### src/rtl/nrisc_pkg.sv
// Shared constants and state type for the nRisc narrow-datapath blocks.
package nrisc_pkg;

    localparam int unsigned NRISC_DATA_W  = 8;
    localparam int unsigned NRISC_CHUNK_W = 2;
    localparam int unsigned NRISC_NCHUNK  = NRISC_DATA_W / NRISC_CHUNK_W;

    typedef enum logic {
        IDLE,
        SEND
    } ser_state_t;

    // Width of a counter indexing n items; a single item still needs one bit.
    function automatic int unsigned cnt_width(input int unsigned n);
        return (n > 1) ? $clog2(n) : 1;
    endfunction

endpackage

### src/rtl/chunk_len_calc.sv
// Number of chunks needed to carry a word: index of its highest nonzero chunk plus one,
// never less than one.
module chunk_len_calc
    import nrisc_pkg::*;
#(
    parameter  int unsigned DATA_W  = NRISC_DATA_W,
    parameter  int unsigned CHUNK_W = NRISC_CHUNK_W,
    localparam int unsigned NCHUNK  = DATA_W / CHUNK_W,
    localparam int unsigned LEN_W   = $clog2(NCHUNK + 1)
) (
    input  logic [DATA_W-1:0] word_i,
    output logic [LEN_W-1:0]  len_o
);

    always_comb begin
        len_o = LEN_W'(1);
        for (int unsigned i = 1; i < NCHUNK; i++) begin
            if (word_i[i*CHUNK_W +: CHUNK_W] != '0) begin
                len_o = LEN_W'(i + 1);
            end
        end
    end

endmodule

### src/rtl/narrow8to2_serializer.sv
// Splits a DATA_W word into CHUNK_W chunks over valid/ready streams.
// Define NARROW_SKIP_ZERO_EN to drop the all-zero high-order chunks of each word.
module narrow8to2_serializer
    import nrisc_pkg::*;
#(
    parameter int unsigned DATA_W    = NRISC_DATA_W,
    parameter int unsigned CHUNK_W   = NRISC_CHUNK_W,
    parameter bit          MSB_FIRST = 1'b0
) (
    input  logic               clock,
    input  logic               reset,
    input  logic [DATA_W-1:0]  in_data,
    input  logic               in_valid,
    output logic               in_ready,
    output logic [CHUNK_W-1:0] out_data,
    output logic               out_valid,
    input  logic               out_ready,
    output logic               out_last,
    output logic               busy
);

    localparam int unsigned NCHUNK = DATA_W / CHUNK_W;
    localparam int unsigned CNT_W  = cnt_width(NCHUNK);

    ser_state_t        state_q, state_d;
    logic [DATA_W-1:0] word_q, word_d;
    logic [CNT_W-1:0]  count_q, count_d;
    // Holds len-1 of the word in flight, so the exit compare never needs len itself.
    logic [CNT_W-1:0]  last_q, last_d;
    logic [CNT_W-1:0]  accept_last;
    logic [CNT_W-1:0]  chunk_idx;
    logic              at_last;

`ifdef NARROW_SKIP_ZERO_EN
    localparam int unsigned LEN_W = $clog2(NCHUNK + 1);

    logic [LEN_W-1:0] word_len;

    chunk_len_calc #(
        .DATA_W  (DATA_W),
        .CHUNK_W (CHUNK_W)
    ) u_chunk_len_calc (
        .word_i (in_data),
        .len_o  (word_len)
    );

    assign accept_last = CNT_W'(word_len - LEN_W'(1));
`else
    assign accept_last = CNT_W'(NCHUNK - 1);
`endif

    assign at_last = (count_q == last_q);

    // MSB-first walks down from the highest chunk being sent, which also skips leading zeros.
    always_comb begin
        chunk_idx = MSB_FIRST ? (last_q - count_q) : count_q;
        out_data  = '0;
        for (int unsigned i = 0; i < NCHUNK; i++) begin
            if (state_q == SEND && chunk_idx == CNT_W'(i)) begin
                out_data = word_q[i*CHUNK_W +: CHUNK_W];
            end
        end
    end

    always_comb begin
        state_d = state_q;
        word_d  = word_q;
        count_d = count_q;
        last_d  = last_q;
        unique case (state_q)
            IDLE: begin
                if (in_valid) begin
                    word_d  = in_data;
                    count_d = '0;
                    last_d  = accept_last;
                    state_d = SEND;
                end
            end
            SEND: begin
                if (out_ready) begin
                    if (at_last) begin
                        state_d = IDLE;
                    end else begin
                        count_d = count_q + CNT_W'(1);
                    end
                end
            end
            default: state_d = IDLE;
        endcase
    end

    always_ff @(posedge clock) begin
        if (reset) begin
            state_q <= IDLE;
            word_q  <= '0;
            count_q <= '0;
            last_q  <= '0;
        end else begin
            state_q <= state_d;
            word_q  <= word_d;
            count_q <= count_d;
            last_q  <= last_d;
        end
    end

    assign in_ready  = (state_q == IDLE);
    assign busy      = (state_q == SEND);
    assign out_valid = busy;
    assign out_last  = busy && at_last;

endmodule
### config.mk
export PLATFORM = asap7
export DESIGN_NAME = narrow8to2_serializer
export DESIGN_NICKNAME = d
export VERILOG_FILES = /design/src/rtl/nrisc_pkg.sv /design/src/rtl/chunk_len_calc.sv /design/src/rtl/narrow8to2_serializer.sv
export SDC_FILE = /design/constraint.sdc
export NUM_CORES = 1
export LEC_CHECK = 0
export BUFFER_PORTS_ARGS = -buffer_cell BUFx2_ASAP7_75t_R
export CORE_MARGIN = 1
export CORE_UTILIZATION = 30
export CORNER = BC
export DETAILED_ROUTE_END_ITERATION = 8
export PLACE_DENSITY = 0.48
export RECOVER_POWER = 25
export REMOVE_ABC_BUFFERS = 1
export SLEW_MARGIN = 20
export SYNTH_ARGS = -nofsm -noshare
export SYNTH_HDL_FRONTEND = slang
export SYNTH_SLANG_ARGS = --single-unit
### constraint.sdc
# times in ps, capacitances in fF
create_clock -name clock -period 140 [get_ports clock]
set_input_delay 28 -clock clock [delete_from_list [all_inputs] [get_ports clock]]
set_output_delay 28 -clock clock [all_outputs]
set_load 3 [all_outputs]
==> results.py, run 1 <==
metrics = {
    "layout": {
        "drive_gt1_share_pct": 54.3,
        "final_cell_area_um2": 12.6,
        "final_nets": 107,
        "area_delta_synth_final_pct": 41.8,
        "diodes": 0,
        "fin_util_pct": 45.5,
        "fill_cells": 147,
    },
    "placement": {
        "gp_congestion": 0.468,
        "hpwl_um": 130,
        "placed_area_um2": 11.8,
        "numPortBuffers": 17,
    },
    "power": {
        "p_comb_share_pct": 24.6,
        "p_sw_share_pct": 27.6,
        "power.density_mw_per_mm2": 25400,
        "p_int_mw": 0.232,
        "power_switching_mw": 0.0886,
        "p_leak_nw": 7.99,
        "p_seq_share_pct": 46.6,
        "clkPwrFrac_pct": 28.8,
        "ir_drop_mv": 8.46,
        "total_power_mw": 0.321,
    },
    "worst_hold_path": {
        "hold_path_depth": 2,
        "min_path_type": "in2reg",
        "hold_end": "last_q[0]",
        "hold_path.startpoint": "reset",
    },
    "setup_path": {
        "reg2reg_from": "busy",
        "cp_top_family": "flip-flops",
        "worst_ep_arrival_time_ps": 154,
        "regToRegEndpoint": "word_q[6]",
        "rr_worst_depth": 6,
        "cp_slowest_stage_delay_ps": 43,
        "critPathSlowestCell": "DFFHQNx1",
        "crit_chain": "INVx1, NAND2x1, AO33x2, BUFx2",
        "required_ps": 112,
        "startpoint_type": "flip-flop",
        "cp_max_fo": 5,
        "critical_path_buf_inv_count": 2,
        "reg2reg_slack_ps": 4,
        "path_class": "reg2out",
        "worstSetupEndpointType": "output port",
    },
    "timing": {
        "finClkSkew_ps": 2.18,
        "fin_tns_setup_ps": -128,
        "fin_crit_ps": 182,
        "relSlewSlack_pct": 86.2,
        "fmax_ghz": 5.51,
        "tightest_slew_ps": 44.1,
        "hold_violations": 0,
        "setup-violations-final": 5,
        "fin_ws_ps": -41.5,
        "grt_setup_unrepaired": "true",
        "drv_slew": 0,
        "min_period_over_period_pct": 130,
    },
    "yosys": {
        "synth_seq_cells": 12,
        "ys_seq_area_share_pct": 39.3,
        "synth-main-ff-cell": "DFFHQNx1",
        "synth.area.top_cells": "DFFHQNx1 39%, NAND2x1 18%, OA211x2 12%",
        "synth_top_area_cell": "DFFHQNx1",
        "synthTopCellsByCount": "18 x NAND2x1, 12 x DFFHQNx1, 9 x OA211x2",
        "netlist_area_um2": 8.89,
        "synth.most_common_cell": "NAND2x1",
        "synth.avg_cell_area_um2": 0.135,
        "yosys_warnings": 1,
        "synthCells": 66,
        "synth_cell_types": 20,
        "async_flop_share_pct": 0,
        "synth_top_area_share_pct": 39.3,
    },
    "drt": {
        "drt_wl_total_um": 175,
        "via_count": 697,
        "drt_first_pass_iters": 2,
        "wl_per_cell_um": 1.33,
        "ant_nets": 0,
        "drc": 0,
        "avgViaCountPerCell": 5.28,
        "drt-initial-drc-count": 10,
    },
    "global_routing": {
        "grt_pass1_wl_um": 292,
        "grt_max_degree": 11,
        "grt_pass1_vias": 710,
        "track_usage_pct": 4.13,
        "grt-ovfl-total": 0,
    },
    "clock_network": {
        "cts_buffer_depth": 2,
        "hold_buffers": 0,
        "cts_root_buf": "BUFx2",
        "clock-sinks": 12,
        "cts_inserted_buffers": 3,
        "cts_max_level": 1,
        "clock_latency_ps": 31,
        "cts_tree": "built",
        "clk_pin_slew_ps": 18,
    },
    "run_status": {
        "status": "finished, violations left",
        "failed_checks": "negative setup slack",
    },
    "floorplanning": {
        "die-area_um2": 55.4,
        "start_util_pct": 32.1,
        "num_rows": 19,
        "core_area_um2": 27.7,
        "dieHeight_um": 7.44,
        "fp.dieW_um": 7.44,
        "io_pins": 18,
    },
    "flow_run": {
        "cap_violations": 0,
    },
}
[logic make-up (layout without fill, tap and decap cells)]
group                  after synthesis  after routing  share of synthesized area (%)
AOI/OAI and AO/OA                   18             18                           25.2
buffers and inverters                9             37                           7.70
DFF                                 12             12                           39.3
and+or+nand+nor                     27             27                           27.7
[layout make-up]
cell class / count / area, um2 / area share [%]
multi-input combinational: 45 / 4.71 / 37.3
sequential: 12 / 3.51 / 27.9
timing repair buffer: 28 / 2.71 / 21.5
tap: 38 / 1.11 / 8.79
clock buffer: 4 / 0.335 / 2.66
inverter: 5 / 0.233 / 1.85
[layer usage]
| layer | up-vias | wire (um) | GRT usage [%] |
|---|---|---|---|
| M1 | 286 | - | - |
| M2 | 368 | 71 | 7.51 |
| M3 | 30 | 78 | 7.79 |
| M4 | 13 | 14 | 3.12 |
| M5 | 0 | 10 | 2.00 |
| M6 | 0 | 0 | 0 |
| M7 | - | 0 | 0 |
[sequential cells by signal, indices dropped and copies added (netlist names)]
| register | cells |
|---|---|
| busy | 1 |
| last_q | 1 |
| chunk_idx | 2 |
| word_q | 8 |
[per-stage QoR]
| step | setup slack [ps] | hold slack, ps | cells |
|---|---|---|---|
| after floorplan | -40.3 | 22.7 | 62 |
| after global placement | -7.94 | 37.4 | 126 |
| after detailed placement | -8.12 | 37.5 | 126 |
| after CTS | -43.2 | 2.35 | 130 |
| after global routing | -48.8 | 1.91 | 132 |
| final | -41.5 | 3.20 | 132 |
[worst max path at each step]
stage            startpoint           to  slack [ps]  depth (start not counted)
2_1_floorplan          busy  out_data[0]         -40                          3
3_3_place_gp   chunk_idx[1]     out_last          -8                          5
3_5_place_dp   chunk_idx[1]     out_last          -8                          5
4_1_cts        chunk_idx[1]  out_data[1]         -43                          4
5_1_grt        chunk_idx[1]  out_data[1]         -49                          4
6_report       chunk_idx[1]  out_data[1]         -42                          4
[worst reg2reg max path, stage delays in order (launching register included)]
cell and delay [ps]:
DFFHQNx1 45, BUFx3 20, BUFx6f 13, NAND2x2 10, BUFx6f 17, NAND2x1 8
OA211x2 25
[power by group through the flow]
| stage | Sequential (mW) | Clock (mW) | Combinational (mW) |
|---|---|---|---|
| floorplan | 0.156 | 0 | 0.0384 |
| global placement | 0.154 | 0 | 0.0697 |
| detailed placement | 0.154 | 0 | 0.0696 |
| CTS | 0.149 | 0.0953 | 0.0749 |
| global route | 0.150 | 0.0998 | 0.0821 |
| finish | 0.149 | 0.0924 | 0.0790 |
[placed cells by master (no fill, tap or decap)]
cell type  synthesis  final
AND5x1             1      1
OA211x2            9      9
OA31x2             1      1
DFFHQNx2           0      1
AO21x1             1      1
BUFx2              1     17
BUFx4f             0      1
AOI21x1            1      1
BUFx6f             2      8
INVx2              1      1
NOR2x1             3      3
DFFHQNx1          12     11
AOI211x1           1      1
NAND2x2            1      1
AO33x2             2      2
AND2x2             1      1
AND4x1             1      1
OA21x2             3      3
BUFx3              1      6
INVx1              4      4
OR3x1              2      2
NAND2x1           18     18
[what timing repair did]
item / CTS / global route
resized for setup: 11 / 3
setup buffers: 0 / 1
pin swaps: 2 / 1
cloned: 0 / 1
endpoints found under the setup margin: 6 / 14
No activity file was read; power rests on OpenSTA's default activity.
==> inputs of run 2 (changes only) <==
- ABC_AREA: not set -> 1
- PLACE_DENSITY: 0.48 -> 0.47
- RECOVER_POWER: 25 -> 50
==> results.py, run 2 <==
metrics = {
    "layout": {
        "drive_gt1_share_pct": 57.8,
        "regMostFlops": "word_q",
        "final_common_cell": "BUFx3",
        "diodes": 0,
        "final_cell_area_um2": 15.4,
        "final_nets": 129,
        "area_delta_synth_final_pct": 50.9,
        "fin_cells": 158,
        "fin_util_pct": 47.1,
        "final_cell_mix": "16 x BUFx3, 14 x BUFx2, 12 x BUFx6f",
        "largest_reg_flops": 8,
    },
    "timing": {
        "drv_slew": 0,
        "setup-violations-final": 18,
        "hold_slack_ps": 4.71,
        "min_period_over_period_pct": 140,
        "relSlewSlack_pct": 86.8,
        "fin_crit_ps": 197,
        "hold_violations": 0,
        "fin_ws_ps": -56.5,
        "grt_setup_unrepaired": "true",
        "finClkSkew_ps": 1.97,
        "fmax_ghz": 5.09,
        "fin_tns_setup_ps": -630,
        "tightest_slew_ps": 42.3,
    },
    "yosys": {
        "synthTopCellsByCount": "12 x DFFHQNx1, 12 x NAND2x1, 7 x OA21x2",
        "yosys_warnings": 1,
        "async_flop_share_pct": 0,
        "synth_seq_cells": 12,
        "ys_seq_area_share_pct": 34.2,
        "synth.area.top_cells": "DFFHQNx1 34%, NAND2x1 10%, OA21x2 7.0%",
        "synth-main-ff-cell": "DFFHQNx1",
        "synthCells": 76,
        "synth.avg_cell_area_um2": 0.135,
        "synth_cell_types": 22,
        "synth_top_area_cell": "DFFHQNx1",
        "synth_top_area_share_pct": 34.2,
        "netlist_area_um2": 10.2,
    },
    "worst_hold_path": {
        "hold_path_depth": 2,
        "hold_path.startpoint": "reset",
        "hold_end": "chunk_idx[1]",
        "min_path_type": "in2reg",
    },
    "run_status": {
        "status": "finished, violations left",
        "failed_checks": "negative setup slack",
    },
    "setup_path": {
        "critical_path_buf_inv_count": 3,
        "required_ps": 112,
        "worstSetupEndpointType": "output port",
        "crit_chain": "INVx4, NOR2x2, BUFx3, AND3x1, OR4x1, BUFx3",
        "startpoint_type": "flip-flop",
        "regToRegEndpoint": "word_q[1]",
        "path_class": "reg2out",
        "cp_max_fo": 3,
        "cp_common_cell": "BUFx3",
        "rr_worst_depth": 8,
        "reg2reg_from": "busy",
        "reg2reg_slack_ps": -40,
        "cp_top_family": "flip-flops",
        "cp_slowest_stage_delay_ps": 47,
        "critPathSlowestCell": "DFFHQNx1",
        "worst_ep_arrival_time_ps": 169,
    },
    "flow_run": {
        "cap_violations": 0,
    },
    "power": {
        "power.density_mw_per_mm2": 23200,
        "p_leak_nw": 10.8,
        "ir_drop_mv": 11.1,
        "total_power_mw": 0.359,
    },
    "global_routing": {
        "track_usage_pct": 4.31,
        "grt_pass1_vias": 764,
        "grt_pass1_wl_um": 321,
        "grt_max_degree": 16,
        "grt-ovfl-total": 0,
    },
    "floorplanning": {
        "fp.dieW_um": 7.84,
        "num_rows": 21,
        "core_area_um2": 32.8,
        "start_util_pct": 31.2,
        "io_pins": 18,
        "dieHeight_um": 7.84,
        "die-area_um2": 61.5,
    },
    "drt": {
        "drt_first_pass_iters": 2,
        "ant_nets": 0,
        "m2_length_um": 90,
        "drt-initial-drc-count": 5,
        "drc": 0,
        "drt_wl_total_um": 202,
        "via_count": 791,
        "avgViaCountPerCell": 5.01,
        "dr_wl_m4_um": 13,
        "m3_length_um": 88,
        "wl_per_cell_um": 1.28,
    },
    "placement": {
        "dp_slack_ps": -27.1,
        "gp_congestion": 0.464,
        "placed_cells": 145,
        "placed_area_um2": 13.4,
        "numPortBuffers": 17,
        "hpwl_um": 154,
    },
    "clock_network": {
        "cts_tree": "built",
        "clock-sinks": 12,
        "hold_buffers": 0,
        "clock_latency_ps": 31,
        "cts_max_level": 1,
        "cts_inserted_buffers": 3,
        "clk_pin_slew_ps": 19,
        "cts_root_buf": "BUFx2",
        "cts_buffer_depth": 2,
    },
}
==> run 2: cell types whose count changed in the layout (fill, tap and decap cells not counted), moves of 4 or more <==
cell / delta
NAND2x1: -7
BUFx3: +10
OA21x2: +4
BUFx6f: +4
AOI21x1: +4
==> run 2: how the worst max path moves through the flow <==
stage,cells past startpoint,startpoint,slack (ps),endpoint
after floorplan,4,busy,-49,out_data[1]
after global placement,5,busy,-28,out_data[0]
after detailed placement,5,busy,-27,out_data[0]
after CTS,6,chunk_idx[0],-57,out_data[1]
after global routing,5,busy,-61,out_data[1]
final,6,chunk_idx[0],-57,out_data[1]
==> run 2: routing by layer <==
layer	vias up	share of wire, %	global-route usage, %
M1	335	-	-
M2	417	45	9.55
M3	28	44	7.93
M4	11	6.4	1.88
M5	0	4.0	2.02
M6	0	0	0
M7	-	0	0
==> run 2: cell families (layout without fill, tap and decap cells) <==
logic type             Yosys count  in the layout  synth area share, %
AND/OR/NAND/NOR                 28             28                 29.1
AO/OA/AOI/OAI                   23             23                 24.6
flip-flops                      12             12                 34.2
buffers and inverters           13             53                 12.1
==> run 2: layout make-up <==
type	instances	area [um2]
fill	187	17.3
multi-input combinational	51	5.70
timing repair inverter	1	0.102
timing repair buffer	40	4.07
sequential	12	3.51
clock buffer	4	0.335
tap	42	1.22
inverter	8	0.496
==> run 2: power breakdown <==
part	switching (mW)	total [mW]	internal, mW
logic	0.0499	0.115	0.0648
clock network	0.0470	0.0930	0.0460
registers	0.00953	0.151	0.141
total	0.106	0.359	0.252
==> run 2: repair_timing <==
| item | in CTS | in global routing |
|---|---|---|
| endpoints found under the hold margin | 0 | 0 |
| pin swaps | 5 | 4 |
| endpoints found under the setup margin | 17 | 18 |
| cloned | 0 | 1 |
| setup buffers | 3 | 5 |
| gates resized for setup | 17 | 10 |
==> inputs of run 3 (changes only) <==
- clock period: 140 -> 220 ps (I/O delays scaled with it)
==> results.py, run 3 (synthesis results as in run 2) <==
metrics = {
    "run_status": {
        "status": "finished, final reports clean",
    },
    "setup_path": {
        "cp_max_fo": 6,
        "reg2reg_from": "busy",
        "worst_ep_arrival_time_ps": 170,
        "path_class": "reg2out",
        "crit_path_start": "busy",
        "worstSetupEndpointType": "output port",
        "required_ps": 176,
        "startpoint_type": "flip-flop",
    },
    "clock_network": {
        "cts_buffer_depth": 2,
        "clock-sinks": 12,
        "cts_tree": "built",
        "clock_latency_ps": 30,
        "cts_inserted_buffers": 3,
        "hold_buffers": 0,
        "cts_max_level": 1,
        "cts_root_buf": "BUFx2",
        "clk_pin_slew_ps": 18,
    },
    "drt": {
        "wl_per_cell_um": 1.30,
        "dr_wl_m4_um": 17,
        "avgViaCountPerCell": 5.14,
        "via_count": 725,
        "drt_wl_total_um": 184,
        "m2_length_um": 79,
        "ant_nets": 0,
        "drt-initial-drc-count": 14,
        "drc": 0,
        "drt_first_pass_iters": 2,
        "m3_length_um": 82,
    },
    "layout": {
        "largest_reg_flops": 8,
        "final_common_cell": "BUFx2",
        "diodes": 0,
        "area_delta_synth_final_pct": 26.2,
        "regMostFlops": "word_q",
        "fill_cells": 184,
        "final_nets": 112,
        "drive_gt1_share_pct": 48.5,
        "final_cell_mix": "20 x BUFx2, 11 x NAND2x1, 10 x DFFHQNx1",
    },
    "floorplanning": {
        "fp.dieW_um": 7.84,
        "num_rows": 21,
        "io_pins": 18,
        "dieHeight_um": 7.84,
        "die-area_um2": 61.5,
        "core_area_um2": 32.8,
        "start_util_pct": 31.2,
    },
    "worst_hold_path": {
        "hold_path.startpoint": "reset",
        "min_path_type": "in2reg",
    },
    "flow_run": {
        "cap_violations": 0,
    },
    "timing": {
        "fin_crit_ps": 214,
        "setup-violations-final": 0,
        "min_period_over_period_pct": 97.1,
        "hold_violations": 0,
        "relSlewSlack_pct": 70.4,
        "fmax_ghz": 4.68,
        "grt_setup_unrepaired": "false",
        "finClkSkew_ps": 1.55,
        "fin_tns_setup_ps": 0,
        "tightest_slew_ps": 94.8,
        "fin_ws_ps": 6.49,
        "drv_slew": 0,
    },
    "global_routing": {
        "grt_pass1_vias": 724,
        "track_usage_pct": 4.18,
        "grt-ovfl-total": 0,
        "grt_max_degree": 16,
        "grt_pass1_wl_um": 315,
    },
    "placement": {
        "hpwl_um": 141,
        "numPortBuffers": 17,
        "gp_congestion": 0.469,
        "dp_slack_ps": 36.6,
    },
    "power": {
        "power.density_mw_per_mm2": 15800,
        "ir_drop_mv": 6.02,
        "p_leak_nw": 7.83,
    },
}
[run 3: worst max-delay path: stages, from the launching register on]
cell and delay (ps):
DFFHQNx2 54, BUFx6f 20, OR4x1 26, OA21x2 13, NAND2x1 8, BUFx2 17
[run 3: worst paths after layout]
kind	slack (ps)	endpoint	cells past startpoint
min reg2reg	52	chunk_idx[0]	3
max reg2reg	38	word_q[0]	4
max	6	out_data[0]	5
min	22	chunk_idx[0]	2
[run 3: what timing repair did]
| action | in CTS | in global routing |
|---|---|---|
| hold endpoints to repair | 0 | 0 |
| setup buffers | 0 | 3 |
| setup endpoints to repair | 0 | 2 |
| resized for setup | 0 | 5 |
[run 3: cell type report]
| type | instances | area, um2 | area share [%] |
|---|---|---|---|
| Clock buffer | 4 | 0.335 | 2.60 |
| Sequential cell | 12 | 3.53 | 27.3 |
| Inverter | 8 | 0.423 | 3.27 |
| Timing Repair Buffer | 24 | 1.91 | 14.8 |
| Tap cell | 42 | 1.22 | 9.48 |
| Multi-Input combinational cell | 51 | 5.50 | 42.6 |
[run 3: layer usage]
layer / GRT usage (%) / share of wire, %
M3: 7.34 / 45
M6: 0 / 0
M5: 1.80 / 3.3
M4: 2.22 / 9.2
M7: 0 / 0
M2: 9.40 / 43
[run 3: metrics by stage]
step / power [mW] / hold WS [ps] / instances / util, % / instance area (um2)
2_1_floorplan: 0.134 / 38.7 / 71 / - / 9.49
3_3_place_gp: 0.148 / 52.3 / 134 / 37.6 / 12.3
3_5_place_dp: 0.148 / 51.8 / 134 / 37.6 / 12.3
4_1_cts: 0.205 / 21.1 / 138 / 38.6 / 12.6
5_1_grt: 0.211 / 20.8 / 141 / 39.4 / 12.9
6_report: 0.204 / 21.6 / 141 / 39.4 / 12.9
[run 3: power breakdown]
group | total, mW | internal (mW) | switching [mW] | leakage [nW]
clock | 0.0583 | 0.0293 | 0.0290 | 0.217
sequential | 0.0955 | 0.0900 | 0.00549 | 2.02
combinational | 0.0505 | 0.0241 | 0.0263 | 5.60
